[config.mk]
export PLATFORM = asap7
export DESIGN_NAME = alu_ctrl_pipe
export DESIGN_NICKNAME = d
export VERILOG_FILES = /design/src/rtl/alu_ctrl_pipe.sv
export SDC_FILE = /design/constraint.sdc
export NUM_CORES = 1
export LEC_CHECK = 0
export CAP_MARGIN = 0
export CORE_MARGIN = 1.5
export CORE_UTILIZATION = 30
export CORNER = BC
export DETAILED_ROUTE_END_ITERATION = 6
export DONT_BUFFER_PORTS = 1
export GPL_TIMING_DRIVEN = 0
export SETUP_SLACK_MARGIN = 2.0
export SYNTH_ARGS = -nofsm -noshare
export SYNTH_HDL_FRONTEND = slang
export SYNTH_SLANG_ARGS = --single-unit
[constraint.sdc]
# times in ps, capacitances in fF
create_clock -name clk -period 200 [get_ports clk]
set_input_delay 30 -clock clk [delete_from_list [all_inputs] [get_ports clk]]
set_output_delay 30 -clock clk [all_outputs]
set_load 2 [all_outputs]
[src/rtl/alu_ctrl_pipe.sv]
// Registered ALU control decoder with valid/ready handshakes and multi-cycle MUL.
// Optional perf counters (perf_ops, perf_illegal) enabled by ALUCTRL_PERF_EN.
module alu_ctrl_pipe #(
    parameter int OPC_W      = 11,
    parameter int ALUOP_W    = 2,
    parameter int CTRL_W     = 4,
    parameter int MUL_CYCLES = 4
) (
    input  logic               clk,
    input  logic               rst_n,
    input  logic               flush,
    input  logic               in_valid,
    output logic               in_ready,
    input  logic [OPC_W-1:0]   opcode,
    input  logic [ALUOP_W-1:0] alu_op,
    output logic               out_valid,
    input  logic               out_ready,
    output logic [CTRL_W-1:0]  alu_ctrl,
    output logic               illegal,
    output logic               mul_busy
`ifdef ALUCTRL_PERF_EN
    ,
    output logic [15:0]        perf_ops,
    output logic [15:0]        perf_illegal
`endif
);

    localparam int CNT_W = (MUL_CYCLES > 1) ? $clog2(MUL_CYCLES) : 1;
    localparam bit MUL_MC = (MUL_CYCLES > 1);

    localparam logic [3:0] C_AND   = 4'b0000;
    localparam logic [3:0] C_ORR   = 4'b0001;
    localparam logic [3:0] C_ADD   = 4'b0010;
    localparam logic [3:0] C_EOR   = 4'b0011;
    localparam logic [3:0] C_SUB   = 4'b0110;
    localparam logic [3:0] C_PASSB = 4'b0111;
    localparam logic [3:0] C_LSL   = 4'b1000;
    localparam logic [3:0] C_LSR   = 4'b1001;
    localparam logic [3:0] C_MUL   = 4'b1010;

    typedef enum logic {
        IDLE,
        MUL_WAIT
    } state_t;

    state_t             state_q, state_d;
    logic [CNT_W-1:0]   cnt_q, cnt_d;
    logic               out_valid_q, out_valid_d;
    logic [CTRL_W-1:0]  ctrl_q, ctrl_d;
    logic               ill_q, ill_d;

    logic [10:0]        r_opc;
    logic [9:0]         i_opc;
    logic [3:0]         dec_ctrl;
    logic               dec_ill;
    logic               dec_mul;
    logic               accept;
    logic               xfer;

    assign r_opc = opcode[OPC_W-1 -: 11];
    assign i_opc = opcode[OPC_W-1 -: 10];

    always_comb begin
        dec_ctrl = C_ADD;
        dec_ill  = 1'b0;
        dec_mul  = 1'b0;
        unique case (alu_op[1:0])
            2'b00: dec_ctrl = C_ADD;
            2'b01: dec_ctrl = C_PASSB;
            2'b10: begin
                case (r_opc)
                    11'b10001011000: dec_ctrl = C_ADD;
                    11'b11001011000: dec_ctrl = C_SUB;
                    11'b10001010000: dec_ctrl = C_AND;
                    11'b10101010000: dec_ctrl = C_ORR;
                    11'b11001010000: dec_ctrl = C_EOR;
                    11'b11010011011: dec_ctrl = C_LSL;
                    11'b11010011010: dec_ctrl = C_LSR;
                    11'b10011011000: begin
                        dec_ctrl = C_MUL;
                        dec_mul  = MUL_MC;
                    end
                    default: dec_ill = 1'b1;
                endcase
            end
            2'b11: begin
                case (i_opc)
                    10'b1001000100: dec_ctrl = C_ADD;
                    10'b1101000100: dec_ctrl = C_SUB;
                    10'b1001001000: dec_ctrl = C_AND;
                    10'b1011001000: dec_ctrl = C_ORR;
                    default:        dec_ill  = 1'b1;
                endcase
            end
        endcase
    end

    // in_ready may read 1 during flush; the flush term blocks the accept.
    assign in_ready = (state_q == IDLE) && (!out_valid_q || out_ready);
    assign accept   = in_valid && in_ready && !flush;
    assign xfer     = out_valid_q && out_ready;

    always_comb begin
        state_d     = state_q;
        cnt_d       = cnt_q;
        out_valid_d = out_valid_q;
        ctrl_d      = ctrl_q;
        ill_d       = ill_q;
        if (flush) begin
            state_d     = IDLE;
            cnt_d       = '0;
            out_valid_d = 1'b0;
        end else begin
            unique case (state_q)
                IDLE: begin
                    if (xfer) out_valid_d = 1'b0;
                    if (accept) begin
                        if (dec_mul) begin
                            state_d = MUL_WAIT;
                            cnt_d   = CNT_W'(MUL_CYCLES - 1);
                        end else begin
                            out_valid_d = 1'b1;
                            ctrl_d      = CTRL_W'(dec_ctrl);
                            ill_d       = dec_ill;
                        end
                    end
                end
                MUL_WAIT: begin
                    if (cnt_q != '0) begin
                        cnt_d = cnt_q - 1'b1;
                    end else begin
                        out_valid_d = 1'b1;
                        ctrl_d      = CTRL_W'(C_MUL);
                        ill_d       = 1'b0;
                        state_d     = IDLE;
                    end
                end
            endcase
        end
    end

    always_ff @(posedge clk or negedge rst_n) begin
        if (!rst_n) begin
            state_q     <= IDLE;
            cnt_q       <= '0;
            out_valid_q <= 1'b0;
            ctrl_q      <= CTRL_W'(C_ADD);
            ill_q       <= 1'b0;
        end else begin
            state_q     <= state_d;
            cnt_q       <= cnt_d;
            out_valid_q <= out_valid_d;
            ctrl_q      <= ctrl_d;
            ill_q       <= ill_d;
        end
    end

    assign out_valid = out_valid_q;
    assign alu_ctrl  = ctrl_q;
    assign illegal   = ill_q;
    assign mul_busy  = (state_q == MUL_WAIT);

`ifdef ALUCTRL_PERF_EN
    logic [15:0] perf_ops_q, perf_ops_d;
    logic [15:0] perf_ill_q, perf_ill_d;

    always_comb begin
        perf_ops_d = perf_ops_q;
        perf_ill_d = perf_ill_q;
        if (xfer && perf_ops_q != 16'hFFFF) perf_ops_d = perf_ops_q + 16'd1;
        if (xfer && ill_q && perf_ill_q != 16'hFFFF) perf_ill_d = perf_ill_q + 16'd1;
    end

    always_ff @(posedge clk or negedge rst_n) begin
        if (!rst_n) begin
            perf_ops_q <= '0;
            perf_ill_q <= '0;
        end else begin
            perf_ops_q <= perf_ops_d;
            perf_ill_q <= perf_ill_d;
        end
    end

    assign perf_ops     = perf_ops_q;
    assign perf_illegal = perf_ill_q;
`endif

endmodule
[asap7_excerpts/config.mk]
# Some lines of asap7/config.mk
# A value set with ?= is a default, which the design's own settings replace.
export DONT_USE_CELLS          = *x1p*_ASAP7* *xp*_ASAP7*
export DONT_USE_CELLS          += SDF* ICG*
export IO_PLACER_H             ?= M4
export IO_PLACER_V             ?= M5
export MIN_ROUTING_LAYER       ?= M2
export MIN_CLK_ROUTING_LAYER   ?= M4
export MAX_ROUTING_LAYER       ?= M7
[asap7_excerpts/tech.lef]
# Some lines of asap7/lef/asap7_tech_1x_201209.lef
LAYER M2
  TYPE ROUTING ;
  DIRECTION HORIZONTAL ;
  WIDTH 0.018 ;
  PITCH 0.045 0.036 ;
END M2
LAYER M3
  TYPE ROUTING ;
  DIRECTION VERTICAL ;
  PITCH 0.036 ;
  WIDTH 0.018 ;
END M3
LAYER M4
  TYPE ROUTING ;
  DIRECTION HORIZONTAL ;
  PITCH 0.048 ;
  WIDTH 0.024 ;
END M4
LAYER M5
  TYPE ROUTING ;
  DIRECTION VERTICAL ;
  PITCH 0.048 ;
  WIDTH 0.024 ;
END M5
LAYER M6
  TYPE ROUTING ;
  DIRECTION HORIZONTAL ;
  PITCH 0.064 ;
  WIDTH 0.032 ;
END M6
LAYER M7
  TYPE ROUTING ;
  DIRECTION VERTICAL ;
  PITCH 0.064 ;
  WIDTH 0.032 ;
  TYPE ROUTING ;
  DIRECTION VERTICAL ;
END M7
# Some lines of asap7/lef/asap7sc7p5t_28_R_1x_220121a.lef
SITE asap7sc7p5t
  CLASS CORE ;
  SIZE 0.054 BY 0.270 ;
END asap7sc7p5t
[asap7_excerpts/setRC.tcl]
# Some lines of asap7/setRC.tcl
# Resistance in kohm and capacitance in fF, per um of wire. Final timing uses extracted values instead.
set_layer_rc -layer M2 -resistance 4.62311E-02 -capacitance 1.84542E-01
set_layer_rc -layer M3 -resistance 3.63251E-02 -capacitance 1.53955E-01
set_layer_rc -layer M4 -resistance 2.03083E-02 -capacitance 1.89434E-01
set_layer_rc -layer M5 -resistance 1.93005E-02 -capacitance 1.71593E-01
set_layer_rc -layer M6 -resistance 1.18619E-02 -capacitance 1.76146E-01
set_layer_rc -layer M7 -resistance 1.25311E-02 -capacitance 1.47030E-01
set_wire_rc -signal -resistance 3.23151E-02 -capacitance 1.73323E-01
set_wire_rc -clock -resistance 5.13971E-02 -capacitance 1.44549E-01
[asap7_excerpts/cells.lib]
/* Parts of the Liberty data used for synthesis and timing (excerpt, values as in the source). It
   holds, for a selection of cell families, the type with the most total area after synthesis (run
   1). It also covers part of the worst setup path after synthesis (run 1). Some of that path's arcs
   have their delay table, in full. Where several tables fit an arc's edges, the slowest sets its
   delay; tables that set no delay on this path are left out. Further tables are examples, with
   their first few index points only. All files have the units and conditions of the first. Other
   cells, attributes and tables are omitted. */
/* asap7/lib/NLDM/asap7sc7p5t_INVBUF_RVT_FF_nldm_220122.lib.gz */
library (asap7sc7p5t_INVBUF_RVT_FF_nldm_211120) {
  delay_model : table_lookup;
  capacitive_load_unit (1,ff);
  leakage_power_unit : "1pW";
  time_unit : "1ps";
  voltage_unit : "1V";
  input_threshold_pct_fall : 50;
  input_threshold_pct_rise : 50;
  nom_temperature : 0;
  nom_voltage : 0.77;
  output_threshold_pct_fall : 50;
  output_threshold_pct_rise : 50;
  slew_lower_threshold_pct_fall : 10;
  slew_lower_threshold_pct_rise : 10;
  slew_upper_threshold_pct_fall : 90;
  slew_upper_threshold_pct_rise : 90;
  operating_conditions (PVT_0P77V_0C) {
    process : 1;
    temperature : 0;
    voltage : 0.77;
  }
  lu_table_template (delay_template_7x7_x1) {
    variable_1 : input_net_transition;
    variable_2 : total_output_net_capacitance;
  }
  power_lut_template (power_template_7x7_x1) {
    variable_1 : input_transition_time;
    variable_2 : total_output_net_capacitance;
  }
  cell (INVx1_ASAP7_75t_R) {
    area : 0.04374;
    leakage_power () {
      value : 32.6162;
    }
    pin (Y) {
      direction : output;
      function : "!A";
      timing () {
        related_pin : "A";
        timing_sense : negative_unate;
        timing_type : combinational;
        cell_fall (delay_template_7x7_x1) {
          index_1 ("5, 10, 20, 40, 80, 160, 320");
          index_2 ("0.72, 1.44, 2.88, 5.76, 11.52, 23.04, 46.08");
          values ( \
            "4.69356, 6.37879, 9.72935, 16.3992, 29.7051, 56.2699, 109.458", \
            "5.91043, 7.93671, 11.3697, 17.9746, 31.2557, 57.8164, 110.967", \
            "7.4414, 10.1602, 14.3589, 21.2492, 34.4354, 61.0358, 114.182", \
            "9.35102, 13.0167, 18.6943, 27.2499, 40.9069, 67.4718, 120.526", \
            "11.6061, 16.525, 24.021, 35.6269, 53.035, 80.1167, 133.667", \
            "14.0438, 20.6049, 30.6629, 45.8437, 69.4384, 104.651, 159.314", \
            "15.9662, 24.7547, 38.2493, 58.9832, 90.5531, 137.12, 207.424" \
          );
        }
      }
      internal_power () {
        related_pin : "A";
        rise_power (power_template_7x7_x1) {
          index_1 ("5, 10");
          index_2 ("0.72, 1.44");
          values ( \
            "0.156114, 0.160783", \
            "0.150311, 0.153121" \
          );
        }
      }
    }
    pin (A) {
      direction : input;
      capacitance : 0.683716;
    }
  }
}
/* asap7/lib/NLDM/asap7sc7p5t_OA_RVT_FF_nldm_211120.lib.gz */
library (asap7sc7p5t_OA_RVT_FF_nldm_211120) {
  lu_table_template (delay_template_7x7_x1) {
    variable_1 : input_net_transition;
    variable_2 : total_output_net_capacitance;
  }
  cell (OA211x2_ASAP7_75t_R) {
    area : 0.11664;
    pin (Y) {
      direction : output;
      function : "(A1 * B * C) + (A2 * B * C)";
      timing () {
        related_pin : "B";
        timing_sense : positive_unate;
        timing_type : combinational;
        when : "(A1 * A2 * C)";
        cell_fall (delay_template_7x7_x1) {
          index_1 ("5, 10, 20, 40, 80, 160, 320");
          index_2 ("1.44, 2.88, 5.76, 11.52, 23.04, 46.08, 92.16");
          values ( \
            "25.5709, 28.4498, 33.0229, 40.6906, 54.6497, 81.6411, 135.344", \
            "27.1545, 30.0301, 34.6137, 42.2793, 56.2518, 83.2508, 136.919", \
            "30.2822, 33.1619, 37.7473, 45.4664, 59.4371, 86.4662, 140.152", \
            "37.2423, 40.0897, 44.6696, 52.339, 66.1468, 93.1346, 146.809", \
            "48.6831, 51.7503, 56.5542, 64.3494, 78.3568, 105.297, 158.872", \
            "65.2794, 68.6959, 73.9071, 82.1731, 96.3258, 123.216, 176.919", \
            "90.0987, 93.9446, 99.7867, 108.586, 123.282, 150.49, 204.032" \
          );
        }
      }
    }
    pin (A1) {
      direction : input;
      capacitance : 0.541166;
    }
    pin (A2) {
      direction : input;
      capacitance : 0.570419;
    }
    pin (B) {
      direction : input;
      capacitance : 0.437017;
    }
    pin (C) {
      direction : input;
      capacitance : 0.447261;
    }
  }
}
/* asap7/lib/NLDM/asap7sc7p5t_SIMPLE_RVT_FF_nldm_211120.lib.gz */
library (asap7sc7p5t_SIMPLE_RVT_FF_nldm_250407) {
  lu_table_template (delay_template_7x7) {
    variable_1 : input_net_transition;
    variable_2 : total_output_net_capacitance;
  }
  cell (AND3x1_ASAP7_75t_R) {
    area : 0.08748;
    cell_leakage_power : 64.4823;
    leakage_power () {
      value : 64.4823;
    }
    pin (Y) {
      direction : output;
      function : "(A * B * C)";
    }
    pin (A) {
      direction : input;
      capacitance : 0.653322;
    }
    pin (B) {
      direction : input;
      capacitance : 0.612447;
    }
    pin (C) {
      direction : input;
      capacitance : 0.645417;
    }
  }
  cell (OR4x1_ASAP7_75t_R) {
    area : 0.10206;
    cell_leakage_power : 68.2901;
    leakage_power () {
      value : 68.2901;
    }
    pin (Y) {
      direction : output;
      function : "(A) + (B) + (C) + (D)";
      timing () {
        related_pin : "C";
        timing_sense : positive_unate;
        timing_type : combinational;
        cell_fall (delay_template_7x7) {
          index_1 ("5, 10, 20, 40, 80, 160, 320");
          index_2 ("0.72, 1.44, 2.88, 5.76, 11.52, 23.04, 46.08");
          values ( \
            "25.011, 27.8934, 32.5978, 40.5182, 54.6336, 81.568, 134.871", \
            "25.9044, 28.7735, 33.4832, 41.4054, 55.5268, 82.4623, 135.765", \
            "27.6714, 30.5369, 35.2469, 43.1719, 57.2928, 84.2386, 137.544", \
            "30.6466, 33.6204, 38.3894, 46.3987, 60.5524, 87.5018, 140.802", \
            "35.292, 38.3431, 43.2666, 51.441, 65.8672, 92.9728, 146.29", \
            "43.4682, 46.7068, 51.8352, 60.2463, 74.8031, 102.075, 155.58", \
            "58.0273, 61.5575, 67.1063, 75.9418, 90.8791, 118.162, 171.656" \
          );
        }
      }
    }
    pin (A) {
      direction : input;
      capacitance : 0.65693;
    }
    pin (B) {
      direction : input;
      capacitance : 0.613645;
    }
    pin (C) {
      direction : input;
      capacitance : 0.612334;
    }
    pin (D) {
      direction : input;
      capacitance : 0.630443;
    }
  }
}
/* asap7/lib/NLDM/asap7sc7p5t_SEQ_RVT_FF_nldm_220123.lib */
library (asap7sc7p5t_SEQ_RVT_FF_nldm_220123) {
  power_lut_template (passive_power_template_7x1) {
    variable_1 : input_transition_time;
  }
  cell (DFFASRHQNx1_ASAP7_75t_R) {
    area : 0.37908;
    leakage_power () {
      value : 190.671;
    }
    pin (QN) {
      direction : output;
      function : "IQN";
    }
    pin (CLK) {
      direction : input;
      capacitance : 0.503152;
      internal_power () {
        when : "(!D * !RESETN * !SETN * !QN)";
        rise_power (passive_power_template_7x1) {
          index_1 ("5, 10, 20");
          values ( \
            "0.3345, 0.32966, 0.324972" \
          );
        }
      }
    }
    pin (D) {
      direction : input;
      capacitance : 0.623429;
    }
    pin (RESETN) {
      direction : input;
      capacitance : 0.802909;
    }
    pin (SETN) {
      direction : input;
      capacitance : 1.16446;
    }
    ff (IQN,IQNN) {
      clear : "!SETN";
      clocked_on : "CLK";
      next_state : "!D";
      preset : "!RESETN";
    }
  }
}
# The excerpt's cells in the synthesized netlist (run 1)
synth_cells_by_type:
  columns: ["lib_cell", "count", "area_um2"]
  rows:
  - ["DFFASRHQNx1", 9, 3.412]
  - ["INVx1", 26, 1.137]
  - ["OR4x1", 10, 1.021]
  - ["AND3x1", 7, 0.612]
  - ["OA211x2", 1, 0.117]
  - ["types not in the excerpt (22)", 47, 4.913]
  - ["all cells", 100, 11.212]

# Worst setup path after synthesis (run 1), arc by arc
# No wires, ideal clock.
synth_launch:
  path_kind: "in2reg"
  input_arrival_ps: 30.0
synth_arcs:
  columns: ["lib_cell", "pins", "edge_in_out", "input_transition_ps", "fanout", "load_fF", "arc_delay_ps", "out_arrival_ps"]
  rows:
  - ["INVx1", "A to Y", "rise to fall", 0.0, 3, 1.65, 5.3, 35.3]
  - ["OR5x1", "C to Y", "fall to fall", 8.7, 3, 2.68, 38.0, 73.3]
  - ["OR4x1", "C to Y", "fall to fall", 21.6, 3, 1.91, 32.3, 105.6]
  - ["OR4x1", "D to Y", "fall to fall", 16.0, 3, 3.05, 35.2, 140.9]
  - ["OA211x2", "B to Y", "fall to fall", 21.5, 1, 2.22, 32.4, 173.2]
  - ["NOR2x2", "B to Y", "fall to rise", 13.2, 1, 0.62, 6.7, 180.0]
synth_path_end:
  arrival_time_ps: 180.0
  required_ps: 185.2
  setup_slack_ps: 5.2

==> impl_metrics.yaml, run 1 <==
timing:
  final-hold-violation-count: 0
  slew_viol_final: 0
  finClkSkew_ps: 1.47
  worstMarginPinSlew_ps: 32.2
  min_period_over_period_pct: 95.0
  period_needed_ps: 190
  setup_violations: 0
  slew_headroom_pct: 89.9
  fmax_ghz: 5.26
  rsz0062_at_grt: "no"
synthesis:
  synth_top_cell_area_share_pct: 30.4
  ys_ff_latch: 9
  synth_area_leaders: "DFFASRHQNx1, INVx1, OR4x1"
  avgSynthCellArea_um2: 0.112
  seq_area_frac_synth_pct: 30.4
  ys_types: 27
  netlist_area_um2: 11.2
  yosysWarnings: 1
  synth_flop_cell: "DFFASRHQNx1"
  synth_top_area_cell: "DFFASRHQNx1"
  synthArstFlopShare_pct: 100
  synth_cells: 100
setup_path:
  r2r_start: "out_valid"
  cp_max_fo: 5
  start_kind: "flip-flop"
  r2r_cells: 7
  cp_data_arrival_time_ps: 205
  end_kind: "flip-flop"
  cpMaxStageDelayCell: "DFFASRHQNx1"
  cp_cell_sequence: "OAI21x1 -> INVx1 -> AND3x2 -> OA31x2 -> AOI21x1 -> AO22x1 -> AO21x1"
  r2r_slack_ps: 10
  slowest_delay_ps: 46
  crit_family: "compound AO/OA/AOI/OAI gates"
  r2r_end: "illegal"
  setup.worst_path.class: "flip-flop to flip-flop"
  crit_buf_inv: 1
  crit_required_ps: 215
finish:
  syn2layout_area_growth_pct: 20.8
  final-instance-count-excl-fill: 161
  fin_nets: 136
  final_util_pct: 37.7
  fillerInstances: 202
  num_antenna_cells: 0
  drive_above_1_share_pct: 18.8
  final_common_cell: "INVx1"
  final_cell_mix: "INVx1, OR4x1, DFFASRHQNx1, TIEHIx1, BUFx2"
floorplanning:
  rows: 22
  core_um2: 35.9
  die_width_um: 9.11
  io_pins: 26
  die_area_um2: 83.0
  start_util_pct: 31.2
  die_h_um: 9.11
clock_network:
  cts_sinks: 9
  clock_latency_ps: 28
  clk_pin_slew_ps: 13
  cts_tree: "done"
  root_buffer: "BUFx2"
  cts_made_buffers: 3
  max-clock-path-buffers: 2
  cts-htree-levels: 1
routing:
  firstDrtPassIters: 2
  antenna_left: 0
  via_count: 941
  routedWlPerCell_um: 1.63
  drt_wl_total_um: 263
  drt-vias-per-instance: 5.84
  drc: 0
  initialDrtViolationCount: 12
global_routing:
  grt_usage_pct: 3.95
  grt_pass1_vias: 896
  overflow: 0
  grt_pass1_wl_um: 404
  grt_max_degree: 10
power_and_ir_drop:
  powerDensity_nw_per_um2: 10500
  vdd_drop_max_uv: 2300
  leakage_nw: 6.33
min_path:
  hold_path_class: "input port to flip-flop"
  hold_end: "out_valid"
  worstHoldStart: "flush"
  whs_path_depth: 2
placed_design:
  portBuffers: 0
  routabilityCongestion: 0.520
  dp_hpwl_um: 219
  placed_cells: 152
run:
  cap_violations: 0
outcome:
  status: "complete, no violations"
-- where the power goes --
part           total (mW)  internal (mW)  switching [mW]
logic              0.0367         0.0148          0.0219
clock network      0.0495         0.0264          0.0230
registers          0.0562         0.0539         0.00223
total               0.142         0.0951          0.0472
-- timing repair --
| item | CTS | global route |
|---|---|---|
| hold buffers | 3 | 0 |
| endpoints found under the setup margin | 1 | 1 |
| hold endpoints to repair | 12 | 0 |
| resized for setup | 0 | 1 |
| setup buffers | 1 | 1 |
-- layout make-up --
class                   instances  area (µm²)  share of cell area [%]
plain buffers                   1      0.0729                   0.538
inverters                      27        1.20                    8.83
well taps                      44        1.28                    9.47
clock buffers                   4       0.292                    2.15
multi-input cells              62        6.50                    48.0
tie cells                       9       0.394                    2.91
flip-flops and latches          9        3.41                    25.2
repair buffers                  5       0.394                    2.91
-- how the worst max path moves through the flow --
stage                    from  endpoint  slack (ps)  cells past startpoint
CTS                 out_valid   illegal           3                      7
floorplan           opcode[4]  cnt_q[0]           5                      6
global placement    opcode[4]  cnt_q[0]          -2                      6
global route        out_valid   illegal           2                      7
detailed placement  opcode[4]  cnt_q[0]          -3                      6
finish              out_valid   illegal          10                      7
-- synthesized netlist by cell type (2+ instances only) --
cell         number
NAND2x1           4
AO21x1            7
AND2x2            4
OAI21x1           2
AO32x1            2
OR3x1             4
AND3x1            7
DFFASRHQNx1       9
AND4x1            4
AOI21x1           3
NOR2x1            2
INVx1            26
AO221x1           2
OR4x1            10
OR5x1             2
-- sequential cells by signal, indices dropped and copies added, names as in the netlist --
signal / cells
alu_ctrl: 4
cnt_q: 2
illegal: 1
mul_busy: 1
out_valid: 1
-- metrics by stage --
stage	area, µm²	power (mW)	setup TNS, ps	hold WS, ps	setup slack (ps)
6_report	13.5	0.142	0	5.56	9.92
5_1_grt	13.5	0.148	0	4.93	2.47
4_1_cts	13.4	0.144	0	4.88	2.88
3_5_place_dp	12.8	0.0903	-3.13	6.77	-3.13
3_3_place_gp	12.8	0.0900	-1.97	6.62	-1.97
2_1_floorplan	11.6	0.0870	0	4.21	5.23
-- kinds of logic after synthesis --
kind of cell / share of synthesized area, %
and+or+nand+nor: 34.7
xor gates and xnor gates: 1.43
other: 0.390
buffers and inverters: 11.3
DFF: 30.4
AOI/OAI and AO/OA: 21.7
-- routing by layer --
layer / up-vias / track usage, % / wire length, µm
M1: 374 / - / -
M6: 0 / 0 / 0
M4: 8 / 2.35 / 40
M5: 0 / 2.17 / 12
M7: - / 0 / 0
M3: 62 / 6.88 / 110
M2: 497 / 8.15 / 98
Power figures use the tool's default switching activity.
==> inputs of run 2 (changes only) <==
--- a/config.mk
+++ b/config.mk
@@ -6,12 +6,15 @@
 export NUM_CORES = 1
 export LEC_CHECK = 0
 export CAP_MARGIN = 0
+export CELL_PAD_IN_SITES_DETAIL_PLACEMENT = 2
+export CELL_PAD_IN_SITES_GLOBAL_PLACEMENT = 2
 export CORE_MARGIN = 1.5
 export CORE_UTILIZATION = 30
 export CORNER = BC
 export DETAILED_ROUTE_END_ITERATION = 6
 export DONT_BUFFER_PORTS = 1
 export GPL_TIMING_DRIVEN = 0
+export PLACE_DENSITY_LB_ADDON = 0.1
 export SETUP_SLACK_MARGIN = 2.0
 export SYNTH_ARGS = -nofsm -noshare
 export SYNTH_HDL_FRONTEND = slang
==> impl_metrics.yaml, run 2 (same netlist as run 1, synthesis figures left out) <==
outcome:
  status: "complete, no violations"
power_and_ir_drop:
  p_sw_mw: 0.0479
  vdd_drop_max_uv: 2340
  p_sw_share_pct: 33.5
  p_clk_share_pct: 35.1
  pwr-share-comb_pct: 25.7
  powerDensity_nw_per_um2: 10500
  p_int_mw: 0.0952
  seqPwrFrac_pct: 39.2
  leakage_nw: 6.36
min_path:
  hold_path_class: "input port to flip-flop"
finish:
  num_antenna_cells: 0
  drive_above_1_share_pct: 19.7
  final_cell_mix: "INVx1, OR4x1, DFFASRHQNx1, TIEHIx1, BUFx2"
  largest_reg_flops: 4
  syn2layout_area_growth_pct: 20.9
  fin_area_um2: 13.6
  fin_nets: 136
  final_common_cell: "INVx1"
floorplanning:
  start_util_pct: 31.2
  die_h_um: 9.11
  die_width_um: 9.11
  rows: 22
  core_um2: 35.9
  die_area_um2: 83.0
  io_pins: 26
routing:
  routedWlPerCell_um: 1.83
  drt-vias-per-instance: 5.94
  drt_wl_total_um: 294
  firstDrtPassIters: 2
  antenna_left: 0
  via_count: 957
  initialDrtViolationCount: 20
  drc: 0
setup_path:
  cp_data_arrival_time_ps: 200
  setup.worst_path.class: "flip-flop to flip-flop"
  cp_max_fo: 5
  crit_required_ps: 215
  r2r_slack_ps: 15
  start_kind: "flip-flop"
  end_kind: "flip-flop"
timing:
  whs_ps: 5.28
  setup_tns_ps: 0
  period_needed_ps: 185
  worstMarginPinSlew_ps: 35.0
  rsz0062_at_grt: "no"
  setup_violations: 0
  slew_viol_final: 0
  slew_headroom_pct: 89.1
  min_period_over_period_pct: 92.7
  finClkSkew_ps: 1.63
  final-hold-violation-count: 0
  fmax_ghz: 5.40
global_routing:
  grt_max_degree: 10
  grt_usage_pct: 4.47
  grt_pass1_vias: 955
  overflow: 0
  grt_pass1_wl_um: 448
clock_network:
  clock_latency_ps: 29
  max-clock-path-buffers: 2
  cts_tree: "done"
  root_buffer: "BUFx2"
  cts-htree-levels: 1
  clk_pin_slew_ps: 13
  cts_sinks: 9
  cts_made_buffers: 3
placed_design:
  dpl-instance-area_um2: 12.8
  portBuffers: 0
  routabilityCongestion: 0.478
  dp_hpwl_um: 251
run:
  cap_violations: 0
## run 2: worst paths after layout
| kind | end | start | cells past startpoint |
|---|---|---|---|
| max in group asynchronous | alu_ctrl[1] | rst_n | 2 |
| worst min-delay path | out_valid | flush | 2 |
| worst max register to register | illegal | out_valid | 7 |
| worst min register to register | alu_ctrl[3] | alu_ctrl[3] | 1 |
| min in group asynchronous | cnt_q[1] | rst_n | 2 |
| worst max-delay path | illegal | out_valid | 7 |
## run 2: repair_timing
action / CTS / global route
setup buffers: 2 / 0
pin swaps: 0 / 1
resized for setup: 0 / 2
hold endpoints to repair: 12 / 0
hold buffers: 3 / 0
endpoints found under the setup margin: 2 / 1
## run 2: layout make-up
cell class / instances / area, µm²
fill: 252 / 22.4
tap: 44 / 1.28
inverter: 27 / 1.21
tie: 9 / 0.394
buffer: 1 / 0.0729
sequential: 9 / 3.41
multi-input combinational: 62 / 6.50
clock buffer: 4 / 0.292
timing repair buffer: 5 / 0.394
## run 2: stage by stage
stage,util (%),instances,setup WS (ps),power [mW]
after global routing,37.7,161,6.47,0.150
final,37.7,161,14.7,0.143
after detailed placement,35.8,152,-5.34,0.0905
after CTS,37.7,161,2.22,0.145
after global placement,35.8,152,-3.78,0.0903
after floorplan,-,108,5.23,0.0870
## run 2: power groups by stage
stage          Sequential [mW]  Combinational [mW]  Clock (mW)
2_1_floorplan           0.0571              0.0299           0
3_3_place_gp            0.0572              0.0331           0
3_5_place_dp            0.0573              0.0332           0
4_1_cts                 0.0561              0.0372      0.0522
5_1_grt                 0.0562              0.0393      0.0544
6_report                0.0561              0.0368      0.0502
## run 2: per-layer routing
metal  track usage, %  wire length, µm
M7                  0                0
M6                  0                0
M5               1.96               25
M4               2.55               27
M3               7.90              124
M2               9.64              116
## run 2: critical path: stages (launching register included)
cell         delay, ps
DFFASRHQNx1         46
OAI21x1             17
INVx2               10
AND3x2              18
OA31x2              25
AOI21x1             19
AO22x1              23
AO21x1              12
==> inputs of run 3 (changes only) <==
--- a/config.mk
+++ b/config.mk
@@ -8,7 +8,6 @@
 export CAP_MARGIN = 0
 export CELL_PAD_IN_SITES_DETAIL_PLACEMENT = 2
 export CELL_PAD_IN_SITES_GLOBAL_PLACEMENT = 2
-export CORE_MARGIN = 1.5
 export CORE_UTILIZATION = 30
 export CORNER = BC
 export DETAILED_ROUTE_END_ITERATION = 6
==> constraint.sdc (replaced) <==
# times in ps, capacitances in fF
create_clock -name clk -period 200 [get_ports clk]
set_input_delay 20 -clock clk [delete_from_list [all_inputs] [get_ports clk]]
set_output_delay 20 -clock clk [all_outputs]
set_load 2 [all_outputs]
==> impl_metrics.yaml, run 3 (same netlist as run 1, synthesis figures left out) <==
power_and_ir_drop:
  p_sw_share_pct: 33.6
  p_int_mw: 0.0951
  total_power_mw: 0.143
  p_clk_share_pct: 35.1
  pwr-share-comb_pct: 25.8
  seqPwrFrac_pct: 39.1
  p_sw_mw: 0.0481
  vdd_drop_max_uv: 1840
  powerDensity_nw_per_um2: 10600
  leakage_nw: 6.36
placed_design:
  dp_hpwl_um: 235
  portBuffers: 0
  dpl-instance-area_um2: 12.8
  routabilityCongestion: 0.466
  place_ws_ps: 0.836
timing:
  worstMarginPinSlew_ps: 32.9
  rsz0062_at_grt: "no"
  setup_violations: 0
  min_period_over_period_pct: 94.0
  period_needed_ps: 188
  slew_viol_final: 0
  setup_tns_ps: 0
  fmax_ghz: 5.32
  finClkSkew_ps: 1.76
  slew_headroom_pct: 89.7
  final-hold-violation-count: 0
  whs_ps: 0.697
  worst_slack_ps: 11.9
finish:
  num_antenna_cells: 0
  drive_above_1_share_pct: 19.7
  ff_latch_area_um2: 3.41
  final_common_cell: "INVx1"
  syn2layout_area_growth_pct: 20.9
  fin_nets: 136
  largest_reg_flops: 4
  multi_input_area_um2: 6.50
  final_cell_mix: "INVx1, OR4x1, DFFASRHQNx1, TIEHIx1, BUFx2"
  fillerInstances: 250
  fin_area_um2: 13.6
global_routing:
  grt_max_degree: 10
  overflow: 0
  grt_pass1_wl_um: 461
  grt_pass1_vias: 955
  grt_usage_pct: 5.54
clock_network:
  root_buffer: "BUFx2"
  cts_tree: "done"
  max-clock-path-buffers: 2
  cts_made_buffers: 3
  cts-htree-levels: 1
  cts_sinks: 9
  clock_latency_ps: 29
  clk_pin_slew_ps: 14
routing:
  firstDrtPassIters: 3
  via_count: 927
  drc: 0
  drt_wl_total_um: 278
  initialDrtViolationCount: 18
  routedWlPerCell_um: 1.73
  drt-vias-per-instance: 5.76
  antenna_left: 0
setup_path:
  start_kind: "flip-flop"
  r2r_cells: 7
  setup.worst_path.class: "flip-flop to flip-flop"
  r2r_start: "out_valid"
  end_kind: "flip-flop"
  cpMaxStageDelayCell: "DFFASRHQNx1"
  r2r_slack_ps: 12
  slowest_delay_ps: 46
  cp_data_arrival_time_ps: 203
  crit_required_ps: 215
  r2r_end: "illegal"
  cp_max_fo: 5
  cp_cell_sequence: "OAI21x1 -> INVx2 -> AND3x2 -> OA31x2 -> AOI21x1 -> AO22x1 -> AO21x1"
outcome:
  status: "complete, no violations"
floorplanning:
  die_h_um: 8.11
  die_area_um2: 65.8
  start_util_pct: 31.2
  core_um2: 35.9
  die_width_um: 8.11
  io_pins: 26
  rows: 22
min_path:
  hold_path_class: "input port to asynchronous set/reset pin"
run:
  cap_violations: 0
==> run 3: cell counts in the layout (fill, tap and decap cells not counted) <==
Identical to the previous run, type by type.
==> run 3: power by group through the flow <==
stage / clock network, mW / registers [mW] / logic, mW
after global placement: 0 / 0.0572 / 0.0329
after global routing: 0.0532 / 0.0561 / 0.0395
after detailed placement: 0 / 0.0573 / 0.0331
after floorplan: 0 / 0.0571 / 0.0299
final: 0.0503 / 0.0561 / 0.0369
after CTS: 0.0520 / 0.0561 / 0.0372
==> run 3: routing by layer <==
| metal | vias up | track usage, % | wire (µm) |
|---|---|---|---|
| M1 | 374 | - | - |
| M2 | 489 | 12.4 | 115 |
| M3 | 46 | 9.89 | 118 |
| M5 | 0 | 1.57 | 15 |
| M7 | - | 0 | 0 |
| M6 | 0 | 0 | 0 |
| M4 | 18 | 3.50 | 28 |
==> run 3: through the flow <==
step                      cells  utilization [%]
final                       161             37.7
after global routing        161             37.7
after CTS                   161             37.7
after detailed placement    152             35.8
after global placement      152             35.8
after floorplan             108                -
==> run 3: cell type report <==
class	count	area share [%]
Multi-Input combinational cell	62	48.0
Sequential cell	9	25.2
Tap cell	44	9.46
Inverter	27	8.92
Timing Repair Buffer	5	2.90
Tie cell	9	2.90
Clock buffer	4	2.15
Buffer	1	0.538
==> run 3: critical path: cells and delay by family, from the launching register on <==
kind,cells,cell delay (ps)
AO/OA/AOI/OAI,5,98
buffers and inverters,1,11
AND/OR/NAND/NOR,1,18
flip-flops,1,46
==> run 3: how the worst max path moves through the flow <==
stage,start,end,slack (ps),cells after the start
after CTS,out_valid,illegal,3,7
after detailed placement,mul_busy,illegal,0.8,7
final,out_valid,illegal,12,7
after floorplan,opcode[4],cnt_q[0],15,6
after global placement,mul_busy,illegal,0.2,7
after global routing,out_valid,illegal,2,7
==> run 3: repair_timing <==
item                       CTS  global route
hold buffers                 3             0
setup endpoints to repair    2             1
hold endpoints to repair    13             0
pin swaps                    0             0
resized for setup            0             2
setup buffers                2             0
